Note: the PDK is modified. The flow below ran on ASAP7 with modified .lib files, in which the cells' delays, pin capacitances and power were randomly rescaled. The results are therefore not those of the original ASAP7. The other PDK files (.lef, .gds, wire RC) are unchanged.

### src/rtl/mux_pipe_reg.sv
// Pipeline register with asynchronous active-low clear.
// The top module uses one instance of it to hold the selected data and the select line.
module mux_pipe_reg #(
    parameter int WIDTH = 9
) (
    input  logic             clk,
    input  logic             rst_n,
    input  logic [WIDTH-1:0] i_d,
    output logic [WIDTH-1:0] o_q
);

    logic [WIDTH-1:0] r_q;

    always_ff @(posedge clk or negedge rst_n) begin
        if (!rst_n) begin
            r_q <= '0;
        end else begin
            r_q <= i_d;
        end
    end

    assign o_q = r_q;

endmodule

### src/rtl/multiplexer.sv
// 2:1 datapath multiplexer with a combinational output and a one-cycle registered copy.
// The registered copy holds both the selected data and the select line.
module multiplexer #(
    parameter int inputWidth = 8
) (
    input  logic                  clk,
    input  logic                  rst_n,
    input  logic [inputWidth-1:0] in0,
    input  logic [inputWidth-1:0] in1,
    input  logic                  select,
    output logic [inputWidth-1:0] out,
    output logic [inputWidth-1:0] out_reg,
    output logic                  select_reg
);

    logic [inputWidth-1:0] w_sel_data;
    logic [inputWidth:0]   w_pipe_q;

    // The conditional operator lets an X/Z select merge in0 and in1 bit by bit.
    assign w_sel_data = select ? in1 : in0;
    assign out        = w_sel_data;

    mux_pipe_reg #(
        .WIDTH(inputWidth + 1)
    ) u_pipe (
        .clk  (clk),
        .rst_n(rst_n),
        .i_d  ({select, w_sel_data}),
        .o_q  (w_pipe_q)
    );

    assign select_reg = w_pipe_q[inputWidth];
    assign out_reg    = w_pipe_q[inputWidth-1:0];

endmodule

### config.mk
export PLATFORM = asap7
export DESIGN_NAME = multiplexer
export DESIGN_NICKNAME = d
export VERILOG_FILES = /design/src/rtl/mux_pipe_reg.sv /design/src/rtl/multiplexer.sv
export SDC_FILE = /design/constraint.sdc
export NUM_CORES = 1
export LEC_CHECK = 0
export BC_NLDM_LIB_FILES = /design/modified/asap7sc7p5t_AO_RVT_FF_nldm_211120.lib /design/modified/asap7sc7p5t_INVBUF_RVT_FF_nldm_220122.lib /design/modified/asap7sc7p5t_OA_RVT_FF_nldm_211120.lib /design/modified/asap7sc7p5t_SIMPLE_RVT_FF_nldm_211120.lib /design/modified/asap7sc7p5t_SEQ_RVT_FF_nldm_220123.lib
export BUFFER_PORTS_ARGS = -buffer_cell BUFx2_ASAP7_75t_R
export CELL_PAD_IN_SITES_DETAIL_PLACEMENT = 2
export CELL_PAD_IN_SITES_GLOBAL_PLACEMENT = 2
export CORE_UTILIZATION = 19
export CORNER = BC
export DETAILED_ROUTE_END_ITERATION = 6
export PLACE_DENSITY_LB_ADDON = 0.1
export SLEW_MARGIN = 30
export SYNTH_ARGS = -nofsm -noshare
export SYNTH_HDL_FRONTEND = slang
export SYNTH_SLANG_ARGS = --single-unit
### constraint.sdc
# times in ps, capacitances in fF
create_clock -name clk -period 80 [get_ports clk]
set_input_delay 16 -clock clk [delete_from_list [all_inputs] [get_ports clk]]
set_output_delay 16 -clock clk [all_outputs]
set_load 2 [all_outputs]
### asap7_excerpts/config.mk
# Excerpt of asap7/config.mk
# A value set with ?= is a default, which the design's own settings replace.
export DONT_USE_CELLS          = *x1p*_ASAP7* *xp*_ASAP7*
export DONT_USE_CELLS          += SDF* ICG*
export PLACE_DENSITY ?= 0.60
export MIN_ROUTING_LAYER       ?= M2
export MIN_CLK_ROUTING_LAYER   ?= M4
export MAX_ROUTING_LAYER       ?= M7
### asap7_excerpts/tech.lef
# Excerpt of asap7/lef/asap7_tech_1x_201209.lef
LAYER M2
  TYPE ROUTING ;
  DIRECTION HORIZONTAL ;
  WIDTH 0.018 ;
  PITCH 0.045 0.036 ;
END M2
LAYER M3
  TYPE ROUTING ;
  DIRECTION VERTICAL ;
  PITCH 0.036 ;
  WIDTH 0.018 ;
END M3
LAYER M4
  TYPE ROUTING ;
  DIRECTION HORIZONTAL ;
  PITCH 0.048 ;
  WIDTH 0.024 ;
END M4
LAYER M5
  TYPE ROUTING ;
  DIRECTION VERTICAL ;
  PITCH 0.048 ;
  WIDTH 0.024 ;
END M5
LAYER M6
  TYPE ROUTING ;
  DIRECTION HORIZONTAL ;
  PITCH 0.064 ;
  WIDTH 0.032 ;
END M6
LAYER M7
  TYPE ROUTING ;
  DIRECTION VERTICAL ;
  PITCH 0.064 ;
  WIDTH 0.032 ;
  TYPE ROUTING ;
  DIRECTION VERTICAL ;
END M7
# Excerpt of asap7/lef/asap7sc7p5t_28_R_1x_220121a.lef
SITE asap7sc7p5t
  CLASS CORE ;
  SIZE 0.054 BY 0.270 ;
END asap7sc7p5t
### asap7_excerpts/setRC.tcl
# Excerpt of asap7/setRC.tcl
# kohm/um and fF/um, for estimates until the routed wires are extracted.
set_layer_rc -layer M2 -resistance 4.62311E-02 -capacitance 1.84542E-01
set_layer_rc -layer M3 -resistance 3.63251E-02 -capacitance 1.53955E-01
set_layer_rc -layer M4 -resistance 2.03083E-02 -capacitance 1.89434E-01
set_layer_rc -layer M5 -resistance 1.93005E-02 -capacitance 1.71593E-01
set_layer_rc -layer M6 -resistance 1.18619E-02 -capacitance 1.76146E-01
set_layer_rc -layer M7 -resistance 1.25311E-02 -capacitance 1.47030E-01
set_wire_rc -signal -resistance 3.23151E-02 -capacitance 1.73323E-01
set_wire_rc -clock -resistance 5.13971E-02 -capacitance 1.44549E-01
### asap7_excerpts/modified/cells.lib
/* modified .lib: these are not the original PDK's values */
/* An excerpt, not the whole library; the values are the modified ones that the flow read. It holds,
   for a selection of cell families, the type with the most total area after synthesis (run 1). Some
   cells of the worst setup path after synthesis (run 1) are included. Some of that path's arcs have
   their delay table, with only the index points near the path's slews and loads. Of an arc's
   conditions, only those that set its delay on the path are kept. Further tables are examples, with
   their first few index points only. All files have the units and conditions of the first.
   Everything else is left out. */
/* /design/modified/asap7sc7p5t_AO_RVT_FF_nldm_211120.lib (modified) */
library (asap7sc7p5t_AO_RVT_FF_nldm_211120) {
  delay_model : table_lookup;
  capacitive_load_unit (1,ff);
  leakage_power_unit : "1pW";
  time_unit : "1ps";
  voltage_unit : "1V";
  input_threshold_pct_fall : 50;
  input_threshold_pct_rise : 50;
  nom_voltage : 0.77;
  output_threshold_pct_fall : 50;
  output_threshold_pct_rise : 50;
  slew_lower_threshold_pct_fall : 10;
  slew_lower_threshold_pct_rise : 10;
  slew_upper_threshold_pct_fall : 90;
  slew_upper_threshold_pct_rise : 90;
  lu_table_template (delay_template_7x7_x1) {
    variable_1 : input_net_transition;
    variable_2 : total_output_net_capacitance;
  }
  power_lut_template (power_template_7x7_x1) {
    variable_1 : input_transition_time;
    variable_2 : total_output_net_capacitance;
  }
  cell (AO21x2_ASAP7_75t_R) {
    area : 0.10206;
    leakage_power () {
      value : 145.047;
    }
    pin (Y) {
      direction : output;
      function : "(A1 * A2) + (B)";
      timing () {
        related_pin : "B";
        timing_sense : positive_unate;
        timing_type : combinational;
        when : "(!A1 * A2)";
        cell_fall (delay_template_7x7_x1) {
          index_1 ("5, 10");
          index_2 ("1.44, 2.88");
          values ( \
            "19.8146, 22.5216", \
            "21.043, 23.7594" \
          );
        }
      }
      internal_power () {
        related_pin : "B";
        when : "(!A1 * !A2)";
        rise_power (power_template_7x7_x1) {
          index_1 ("5, 10, 20");
          index_2 ("1.44, 2.88, 5.76");
          values ( \
            "0.221309, 0.23239, 0.244076", \
            "0.210098, 0.218615, 0.231905", \
            "0.211867, 0.214717, 0.228661" \
          );
        }
      }
    }
    pin (A1) {
      direction : input;
      capacitance : 0.601046;
      rise_capacitance : 0.601046;
      fall_capacitance : 0.59452;
    }
    pin (A2) {
      direction : input;
      capacitance : 0.616491;
      rise_capacitance : 0.616418;
      fall_capacitance : 0.616491;
    }
    pin (B) {
      direction : input;
      capacitance : 0.616737;
      rise_capacitance : 0.609758;
      fall_capacitance : 0.616737;
    }
  }
}
/* /design/modified/asap7sc7p5t_INVBUF_RVT_FF_nldm_220122.lib (modified) */
library (asap7sc7p5t_INVBUF_RVT_FF_nldm_211120) {
  lu_table_template (delay_template_7x7_x1) {
    variable_1 : input_net_transition;
    variable_2 : total_output_net_capacitance;
  }
  cell (BUFx6f_ASAP7_75t_R) {
    area : 0.1458;
    leakage_power () {
      value : 193.088;
    }
    pin (Y) {
      direction : output;
      function : "A";
      timing () {
        related_pin : "A";
        timing_sense : positive_unate;
        timing_type : combinational;
        cell_fall (delay_template_7x7_x1) {
          index_1 ("5, 10, 20");
          index_2 ("5.76, 11.52, 23.04");
          values ( \
            "18.4773, 22.2868, 29.0449", \
            "20.8279, 24.6655, 31.41", \
            "25.1377, 28.905, 35.6457" \
          );
        }
      }
    }
    pin (A) {
      direction : input;
      capacitance : 1.33316;
      rise_capacitance : 1.33316;
      fall_capacitance : 1.32962;
    }
  }
  cell (INVx1_ASAP7_75t_R) {
    area : 0.04374;
    leakage_power () {
      value : 33.2685;
    }
    pin (Y) {
      direction : output;
      function : "!A";
      timing () {
        related_pin : "A";
        timing_sense : negative_unate;
        timing_type : combinational;
        cell_rise (delay_template_7x7_x1) {
          index_1 ("5, 10");
          index_2 ("0.72, 1.44");
          values ( \
            "4.7877, 6.60815", \
            "6.15016, 8.15834" \
          );
        }
      }
    }
    pin (A) {
      direction : input;
      capacitance : 0.717902;
      rise_capacitance : 0.717862;
      fall_capacitance : 0.717902;
    }
  }
}
/* /design/modified/asap7sc7p5t_SIMPLE_RVT_FF_nldm_211120.lib (modified) */
library (asap7sc7p5t_SIMPLE_RVT_FF_nldm_250407) {
  lu_table_template (delay_template_7x7) {
    variable_1 : input_net_transition;
    variable_2 : total_output_net_capacitance;
  }
  power_lut_template (power_template_7x7) {
    variable_1 : input_transition_time;
    variable_2 : total_output_net_capacitance;
  }
  cell (AND2x2_ASAP7_75t_R) {
    area : 0.08748;
    cell_leakage_power : 71.2838;
    leakage_power () {
      value : 71.2838;
    }
    pin (Y) {
      direction : output;
      function : "(A * B)";
      timing () {
        related_pin : "A";
        timing_sense : positive_unate;
        timing_type : combinational;
        cell_fall (delay_template_7x7) {
          index_1 ("10, 20");
          index_2 ("1.44, 2.88, 5.76");
          values ( \
            "14.3461, 16.3091, 19.6497", \
            "17.2397, 19.2036, 22.5478" \
          );
        }
      }
      internal_power () {
        related_pin : "B";
        rise_power (power_template_7x7) {
          index_1 ("5, 10, 20");
          index_2 ("1.44, 2.88, 5.76");
          values ( \
            "0.716068, 0.73998, 0.762996", \
            "0.70524, 0.726142, 0.751486", \
            "0.691614, 0.704542, 0.731689" \
          );
        }
      }
    }
    pin (A) {
      direction : input;
      capacitance : 0.576838;
      rise_capacitance : 0.576838;
      fall_capacitance : 0.565321;
    }
    pin (B) {
      direction : input;
      capacitance : 0.588551;
      rise_capacitance : 0.587662;
      fall_capacitance : 0.588551;
    }
  }
  cell (TIEHIx1_ASAP7_75t_R) {
    area : 0.04374;
    cell_leakage_power : 0.639986;
    leakage_power () {
      value : 0.639986;
    }
    pin (H) {
      direction : output;
      function : "1";
    }
  }
}
/* /design/modified/asap7sc7p5t_SEQ_RVT_FF_nldm_220123.lib (modified) */
library (asap7sc7p5t_SEQ_RVT_FF_nldm_220123) {
  lu_table_template (delay_template_7x7) {
    variable_1 : input_net_transition;
    variable_2 : total_output_net_capacitance;
  }
  power_lut_template (passive_power_template_7x1) {
    variable_1 : input_transition_time;
  }
  cell (DFFASRHQNx1_ASAP7_75t_R) {
    area : 0.37908;
    leakage_power () {
      value : 272.66;
    }
    pin (QN) {
      direction : output;
      function : "IQN";
      timing () {
        related_pin : "CLK";
        timing_sense : non_unate;
        timing_type : rising_edge;
        cell_rise (delay_template_7x7) {
          index_1 ("5, 10");
          index_2 ("0.72, 1.44");
          values ( \
            "36.205, 39.6663", \
            "37.6898, 41.161" \
          );
        }
      }
    }
    pin (CLK) {
      direction : input;
      capacitance : 0.372332;
      rise_capacitance : 0.372332;
      fall_capacitance : 0.372189;
      internal_power () {
        when : "(!D * !RESETN * !SETN * !QN)";
        rise_power (passive_power_template_7x1) {
          index_1 ("5, 10, 20");
          values ( \
            "0.34788, 0.342846, 0.337971" \
          );
        }
      }
    }
    pin (D) {
      direction : input;
      capacitance : 0.461337;
      rise_capacitance : 0.461337;
      fall_capacitance : 0.459178;
    }
    pin (RESETN) {
      direction : input;
      capacitance : 0.594153;
      rise_capacitance : 0.594153;
      fall_capacitance : 0.592224;
    }
    pin (SETN) {
      direction : input;
      capacitance : 0.8617;
      rise_capacitance : 0.859961;
      fall_capacitance : 0.8617;
    }
    ff (IQN,IQNN) {
      clear : "!SETN";
      clocked_on : "CLK";
      next_state : "!D";
      preset : "!RESETN";
    }
  }
}
(results with the modified .lib)
# Cells and area after synthesis (run 1), for the excerpt's cell types
# synth_cell_usage
lib_cell	n	area_um2
DFFASRHQNx1	9	3.412
AO21x2	8	0.816
AND2x2	8	0.700
INVx1	9	0.394
BUFx6f	1	0.146
TIEHIx1	1	0.044
types not in the excerpt (1)	1	0.058
all cells	37	5.570

# Slew, load and delay along the worst setup path after synthesis (run 1)
# No wires, ideal clock.
# synth_path_start
kind	input-to-output
input_arrival_ps	16.0
# synth_path_arcs
lib_cell	pins	edge_in_out	in_slew_ps	output_load_fF	cell_delay_ps	t_out_ps
BUFx6f	A->Y	fall->fall	0.0	5.93	16.2	32.2
AND2x2	A->Y	fall->fall	11.7	0.62	13.7	45.9
AO21x2	B->Y	fall->fall	4.7	2.46	21.6	67.6
# synth_path_end
t_arrival_ps	67.6
required_time_ps	64.0
setup_slack_ps	-3.6

(results with the modified .lib)
==> results of run 1 <==
## synth_stat cells
cell type / number / share of area
DFFASRHQNx1: 9 / 0.61
INVx1: 9 / 0.071
AND2x2: 8 / 0.13
AO21x2: 8 / 0.15
BUFx6f: 1 / 0.026
INVx2: 1 / 0.010
TIEHIx1: 1 / 0.0079
## worst paths after layout
check,from,slack [ps],end,depth (start not counted)
max,u_pipe.o_q[8],-42,select_reg,2
min,rst_n,13,u_pipe.o_q[8],3
max in group asynchronous,rst_n,55,u_pipe.o_q[2],3
min in group clk,select,15,u_pipe.o_q[8],3
## repair_timing
action                                  CTS  global route
cloned                                    1             0
endpoints found under the setup margin   17            17
setup buffers                             0             1
endpoints found under the hold margin    18             0
hold buffers                             12             0
pin swaps                                 7             0
resized for setup                        51             0
## power by group
group | internal, uW | switching (uW) | total, uW
Combinational | 100 | 58.5 | 159
Sequential | 153 | 3.91 | 157
Clock | 55.5 | 49.2 | 105
Total | 309 | 112 | 420
## critical path, stage by stage, from the launching register on
cell and delay [ps]:
DFFASRHQNx1 39, INVx1 8, BUFx3 19
## routing by layer
layer  routed length [um]  up-vias
M2                     54      260
M5                     23        0
M1                      -      217
M4                     11       22
M6                      0        0
M7                      0        -
M3                     86       38
## logic make-up after synthesis
| family | after synthesis |
|---|---|
| buffers and inverters | 11 |
| AO/OA/AOI/OAI | 8 |
| other | 1 |
| AND/OR/NAND/NOR | 8 |
| flip-flops | 9 |
## area by class of cell
| type | count | area (um^2) |
|---|---|---|
| repair buffers | 49 | 4.855 |
| inverters | 10 | 0.4666 |
| multi-input cells | 16 | 1.983 |
| clock buffers | 4 | 0.2916 |
| flip-flops and latches | 9 | 3.412 |
| tie cells | 9 | 0.3937 |
| fillers | 189 | 14.92 |
| well taps | 38 | 1.108 |
## per-stage QoR
| stage | setup TNS [ps] | instances |
|---|---|---|
| 3_3_place_gp | -443.0 | 117 |
| 4_1_cts | -523.8 | 134 |
| 2_1_floorplan | -10.91 | 45 |
| 5_1_grt | -571.1 | 135 |
| 6_report | -517.8 | 135 |
| 3_5_place_dp | -454.3 | 117 |
==> run metrics, run 1 <==
Detailed Route WL 175 um; TritonCTS buffer count 3; XOR/XNOR Fraction of Synth Area 0; DR iter-0 viols 0; largest family of logic cells by synthesized area compound AO/OA/AOI/OAI gates; placed inst area 9.433 um^2; crit-path max FO 1; maxcap violations 0; IO Count 36; Vias/cell 3.978; Initial Util 0.2031; Pins Over Slew Limit 0; Simple-Gate Fraction of Synth Area 0.1257; fin nets 117; pre-CTS setup slack -42.38 ps; grt M3 use 0.08237; hold slack 13.14 ps; fin crit share 1.520; most frequent cells in the layout BUFx2 (25), BUFx3 (16), INVx1 (9), DFFASRHQNx1 (9), TIEHIx1 (9); Syn Std Cell Area 5.570 um^2; Power Dens Cells 33590 nW/um^2; crit path DAT 106 ps; run status finished, violations left; crit path launch type register; M4 Use GR 0.01535; Max-slew headroom 0.9005; max reg flops 9; DR pass1 iterations 1; yosys synthesis warning count 1; DR WL/cell 1.296 um; setup slack after layout -41.59 ps; vias in the first global route 669; P&R area growth vs syn 124.6%; Longest Clk Path Bufs 2; n_diodes 0; RD Place Congestion 0.4803; flops & latches, synth 9; total track usage 0.04322; hpwl dp 135.7 um; violated checks setup timing; share of cells above drive strength 1 0.7216; final instance area 12.51 um^2; kind of critical path register to output pin; clock root buffer BUFx2; Core ar. 27.43 um^2; H-tree depth 1; VDD IR max 10.69 mV; Post-DRT Antenna Nets 0; clock transition at the registers of the reported paths 16 ps; DRC 0; Final min period 121.6 ps; Top Usage Layer GRT M3; global-route track usage on M2 0.06940; first-pass GRT wire length 304 um; Port Buf Inserts 35; post-synthesis compound-gate area fraction 0.1466; post-synthesis sequential area ratio 0.6126; die height 7.414 um; Final Hold Fails 0; most common cell after layout, fill and taps aside BUFx2; syn avg cell area 0.1505 um^2; Synth cell types 7; final core utilization 0.4561; TritonCTS clock tree built; RSZ-0062 raised after global routing true; slew at the pin closest to its max-slew limit 31.85 ps; Setup-failing EPs final 17; Max Fclk 8.224 GHz; Critical Path RT 64 ps; Min-Delay Path Class input port to asynchronous set/reset pin; fraction of the mapped netlist area in adder cells 0; crit end category output pin; DR vias 537; total power 420.2 uW; Die Wd 7.414 um; Static Leakage 0.006271 uW; Mapped Cells 37; clk sink count 9; Die ar. 54.97 um^2; FP Rows 19; GR Overflow Total 0; pin count of the biggest net entering global routing 10
Power figures use the tool's default switching activity.
==> run 2, diff against run 1 <==
--- a/config.mk
+++ b/config.mk
@@ -5,11 +5,12 @@
 export SDC_FILE = /design/constraint.sdc
 export NUM_CORES = 1
 export LEC_CHECK = 0
+export ABC_AREA = 1
 export BC_NLDM_LIB_FILES = /design/modified/asap7sc7p5t_AO_RVT_FF_nldm_211120.lib /design/modified/asap7sc7p5t_INVBUF_RVT_FF_nldm_220122.lib /design/modified/asap7sc7p5t_OA_RVT_FF_nldm_211120.lib /design/modified/asap7sc7p5t_SIMPLE_RVT_FF_nldm_211120.lib /design/modified/asap7sc7p5t_SEQ_RVT_FF_nldm_220123.lib
 export BUFFER_PORTS_ARGS = -buffer_cell BUFx2_ASAP7_75t_R
 export CELL_PAD_IN_SITES_DETAIL_PLACEMENT = 2
 export CELL_PAD_IN_SITES_GLOBAL_PLACEMENT = 2
-export CORE_UTILIZATION = 19
+export CORE_UTILIZATION = 25
 export CORNER = BC
 export DETAILED_ROUTE_END_ITERATION = 6
 export PLACE_DENSITY_LB_ADDON = 0.1
==> constraint.sdc (replaced) <==
# times in ps, capacitances in fF
create_clock -name clk -period 120 [get_ports clk]
set_input_delay 24 -clock clk [delete_from_list [all_inputs] [get_ports clk]]
set_output_delay 24 -clock clk [all_outputs]
set_load 2 [all_outputs]
(results with the modified .lib)
==> run metrics, run 2 <==
Final min period 129.6 ps; hold slack 3.391 ps; Async SR Flop Fraction 1.000; top cells by area, synth DFFASRHQNx1 (47%), NOR2x2 (32%), NOR2x1 (9.5%); Die ar. 55.00 um^2; Post-DRT Antenna Nets 0; Detailed Route WL 165 um; top-area cell type share of the netlist area 0.4652; final instance area 12.54 um^2; pre-CTS setup slack -39.38 ps; Vias/cell 4.250; DR WL/cell 1.250 um; Die Wd 7.416 um; fin nets 114; Synth Flop Type DFFASRHQNx1; die height 7.416 um; Power Dens Cells 21880 nW/um^2; commonest cells in the netlist NOR2x2 (16), DFFASRHQNx1 (9), INVx1 (9); yosys synthesis warning count 1; share of cells above drive strength 1 0.6383; crit end category output pin; fraction of the mapped netlist area in adder cells 0; Max Fclk 7.717 GHz; Syn Std Cell Area 7.334 um^2; Critical Path Max Stage Delay 40 ps; most frequent cells in the layout BUFx2 (23), NOR2x2 (17), BUFx3 (10); final core utilization 0.4572; hpwl dp 133.8 um; RD Place Congestion 0.4635; WP buf/inv 2; RSZ-0062 raised after global routing true; Synth area leader DFFASRHQNx1; Max-slew headroom 0.8917; DR iter-0 viols 0; count leader, synth NOR2x2; pin count of the biggest net entering global routing 10; Static Leakage 0.005722 uW; clock transition at the registers of the reported paths 17 ps; post-synthesis sequential area ratio 0.4652; flops & latches, synth 9; first-pass GRT wire length 279 um; total track usage 0.04095; largest family of logic cells by synthesized area simple AND/OR/NAND/NOR gates; DR vias 561; XOR/XNOR Fraction of Synth Area 0; Min-Delay Path Class input port to asynchronous set/reset pin; kind of critical path register to output pin; Core ar. 27.43 um^2; CP top delay family flip-flops; max reg flops 9; most common cell after layout, fill and taps aside BUFx2; n_diodes 0; TritonCTS buffer count 3; Setup-failing EPs final 10; DRC 0; Critical Path RT 96 ps; IO Count 36; maxcap violations 0; Port Buf Inserts 35; Simple-Gate Fraction of Synth Area 0.4135; critical-path cell list INVx1, BUFx3; setup slack after layout -9.592 ps; FP Rows 19; clk sink count 9; TritonCTS clock tree built; Pins Over Slew Limit 0; Mapped Cells 45; crit path DAT 106 ps; crit-path max FO 1; GR Overflow Total 0; VDD IR max 6.567 mV; syn avg cell area 0.1630 um^2; run status finished, violations left; placed inst area 11.08 um^2; P&R area growth vs syn 70.97%; slew at the pin closest to its max-slew limit 34.65 ps; violated checks setup timing; Longest Clk Path Bufs 2; fin crit share 1.080; vias in the first global route 616; H-tree depth 1; Final Hold Fails 0; DR pass1 iterations 1; CP max stage cell DFFASRHQNx1; Initial Util 0.2674; clock root buffer BUFx2; crit path launch type register; Synth cell types 7; post-synthesis compound-gate area fraction 0
==> run 2: report_power, final <==
part / total (uW) / internal (uW) / switching, uW
sequential: 109 / 106 / 2.54
clock: 71.4 / 37.1 / 34.3
combinational: 94.5 / 47.3 / 47.1
==> run 2: final timing paths <==
path,start,endpoint,slack (ps),cells after the start
max,u_pipe.o_q[4],out_reg[4],-10,2
min,rst_n,u_pipe.o_q[2],3,2
max in group asynchronous,rst_n,u_pipe.o_q[1],105,2
min in group clk,in1[6],u_pipe.o_q[6],5,3
==> run 2: area by class of cell <==
type,count,area (um^2)
multi-input combinational,24,3.091
tap,38,1.108
clock buffer,4,0.2916
timing repair buffer,38,3.660
inverter,10,0.5832
fill,183,14.89
sequential,9,3.412
tie,9,0.3937
==> run 2: routing by layer <==
layer	track usage	share of wire	wire, um	up-vias
M7	0	0	0	-
M6	0	0	0	0
M5	0.03622	0.11	18	0
M4	0.02609	0.11	18	24
M3	0.07242	0.46	76	43
M2	0.07025	0.31	51	283
M1	-	-	-	211
==> run 2: kinds of logic (layout without fill, tap and decap cells) <==
logic type,count (synthesis),after routing
DFF,9,9
buffers and inverters,11,52
and+or+nand+nor,24,24
other,1,9
==> run 2: repair_timing <==
action                     CTS  global route
setup buffers                0             0
hold endpoints to repair    10             0
setup endpoints to repair   17            17
pin swaps                    2             1
gates cloned                 1             0
hold buffers                 2             0
gates resized for setup     23             7
==> run 2: per-stage QoR <==
step	power (uW)	setup TNS [ps]	instances
floorplan	155.5	0	53
global placement	187.6	-361.4	125
detailed placement	188.4	-356.1	125
CTS	271.5	-88.80	132
global route	285.0	-137.8	132
finish	274.3	-75.00	132
==> run 3, diff against run 2 <==
--- a/config.mk
+++ b/config.mk
@@ -10,10 +10,12 @@
 export BUFFER_PORTS_ARGS = -buffer_cell BUFx2_ASAP7_75t_R
 export CELL_PAD_IN_SITES_DETAIL_PLACEMENT = 2
 export CELL_PAD_IN_SITES_GLOBAL_PLACEMENT = 2
-export CORE_UTILIZATION = 25
+export CORE_UTILIZATION = 27
 export CORNER = BC
+export CTS_BUF_LIST = BUFx8_ASAP7_75t_R
 export DETAILED_ROUTE_END_ITERATION = 6
 export PLACE_DENSITY_LB_ADDON = 0.1
+export RECOVER_POWER = 25
 export SLEW_MARGIN = 30
 export SYNTH_ARGS = -nofsm -noshare
 export SYNTH_HDL_FRONTEND = slang
(results with the modified .lib)
==> run metrics, run 3 (synthesis results as in run 2) <==
run status finished, violations left; violated checks setup timing; total power 373.3 uW; Detailed Route WL 175 um; WL M2 59 um; Setup-failing EPs final 13; most frequent cells in the layout BUFx2 (22), NOR2x2 (17); fin crit share 1.129; crit end category output pin; clk sink count 9; post-CTS setup buffers 0; Power Dens Cells 28480 nW/um^2; TritonCTS buffer count 3; vias in the first global route 623; pin count of the biggest net entering global routing 9; RD Place Congestion 0.4827; Pins Over Slew Limit 0; Port Buf Inserts 35; share of cells above drive strength 1 0.6458; hold slack 1.868 ps; RSZ-0062 raised after global routing true; die height 7.211 um; final core utilization 0.4929; GR Overflow Total 0; Vias/cell 4.082; Final min period 135.4 ps; FP Rows 19; DR pass1 iterations 2; hpwl dp 130.4 um; Min-Delay Path Class input port to register; hold path start in1[3]; Critical Path RT 96 ps; total track usage 0.04754; first-pass GRT wire length 283 um; placed cells 125; Max-slew headroom 0.9049; n_diodes 0; hold path cells 3; Final Hold Fails 0; IO Count 36; setup slack after layout -15.43 ps; Die ar. 52.00 um^2; CP top delay family flip-flops; M4 routed WL 16 um; Max Fclk 7.384 GHz; Longest Clk Path Bufs 2; P&R area growth vs syn 78.72%; clock transition at the registers of the reported paths 11 ps; WHS Endpoint u_pipe.o_q[3]; Initial Util 0.2758; max reg flops 9; final non-filler cell total 134; WP buf/inv 2; M3 WL 81 um; most common cell after layout, fill and taps aside BUFx2; crit-path max FO 1; DR iter-0 viols 6; DR vias 547; H-tree depth 1; fin nets 116; crit path DAT 111 ps; VDD IR max 11.94 mV; maxcap violations 0; critical-path cell list INVx1, BUFx3; TritonCTS clock tree built; kind of critical path register to output pin; DRC 0; clock root buffer BUFx8; DR WL/cell 1.306 um; Post-DRT Antenna Nets 0; Core ar. 26.59 um^2; CP max stage cell DFFASRHQNx1; Static Leakage 0.006128 uW; Critical Path Max Stage Delay 39 ps; slew at the pin closest to its max-slew limit 30.42 ps; Die Wd 7.211 um; crit path launch type register
## run 3: cell types whose count changed in the layout (fill, tap and decap cells not counted), sizes merged
cell and delta:
BUF +2
## run 3: worst max-delay path by stage
stage	cells past startpoint	endpoint	startpoint
2_1_floorplan	4	out[0]	select
3_3_place_gp	4	out[6]	select
3_5_place_dp	4	out[0]	select
4_1_cts	2	out_reg[6]	u_pipe.o_q[6]
5_1_grt	2	out_reg[4]	u_pipe.o_q[4]
6_report	2	out_reg[0]	u_pipe.o_q[0]
## run 3: metrics by stage
step	instance area, um^2	TNS (ps)	setup WS, ps
floorplan	7.684	0	22.51
global placement	11.08	-354.0	-39.60
detailed placement	11.08	-356.4	-39.78
CTS	12.74	-124.3	-15.04
global route	13.11	-198.9	-19.77
finish	13.11	-144.0	-15.43
## run 3: where the power goes
| group | total (uW) | switching (uW) | internal (uW) |
|---|---|---|---|
| Clock | 167 | 40.7 | 127 |
| Combinational | 96.8 | 48.1 | 48.6 |
| Sequential | 109 | 2.65 | 106 |
## run 3: layout make-up
| type | instances | area, um^2 |
|---|---|---|
| well taps | 38 | 1.108 |
| repair buffers | 40 | 3.820 |
| tie cells | 9 | 0.3937 |
| clock buffers | 4 | 0.6998 |
| fillers | 186 | 13.49 |
| flip-flops and latches | 9 | 3.412 |
| inverters | 10 | 0.5832 |
| multi-input cells | 24 | 3.091 |
## run 3: timing repair
item | 4_1_cts | 5_1_grt
hold buffers | 4 | 0
resized for setup | 24 | 7
endpoints found under the setup margin | 17 | 17
gates cloned | 1 | 0
pin swaps | 2 | 1
endpoints found under the hold margin | 10 | 0
## run 3: routing by layer
layer  global-route usage  part of all wire
M7                      0                 0
M2                0.08580              0.34
M5                0.04107              0.10
M6                      0                 0
M4                0.02049             0.091
M3                0.08938              0.46
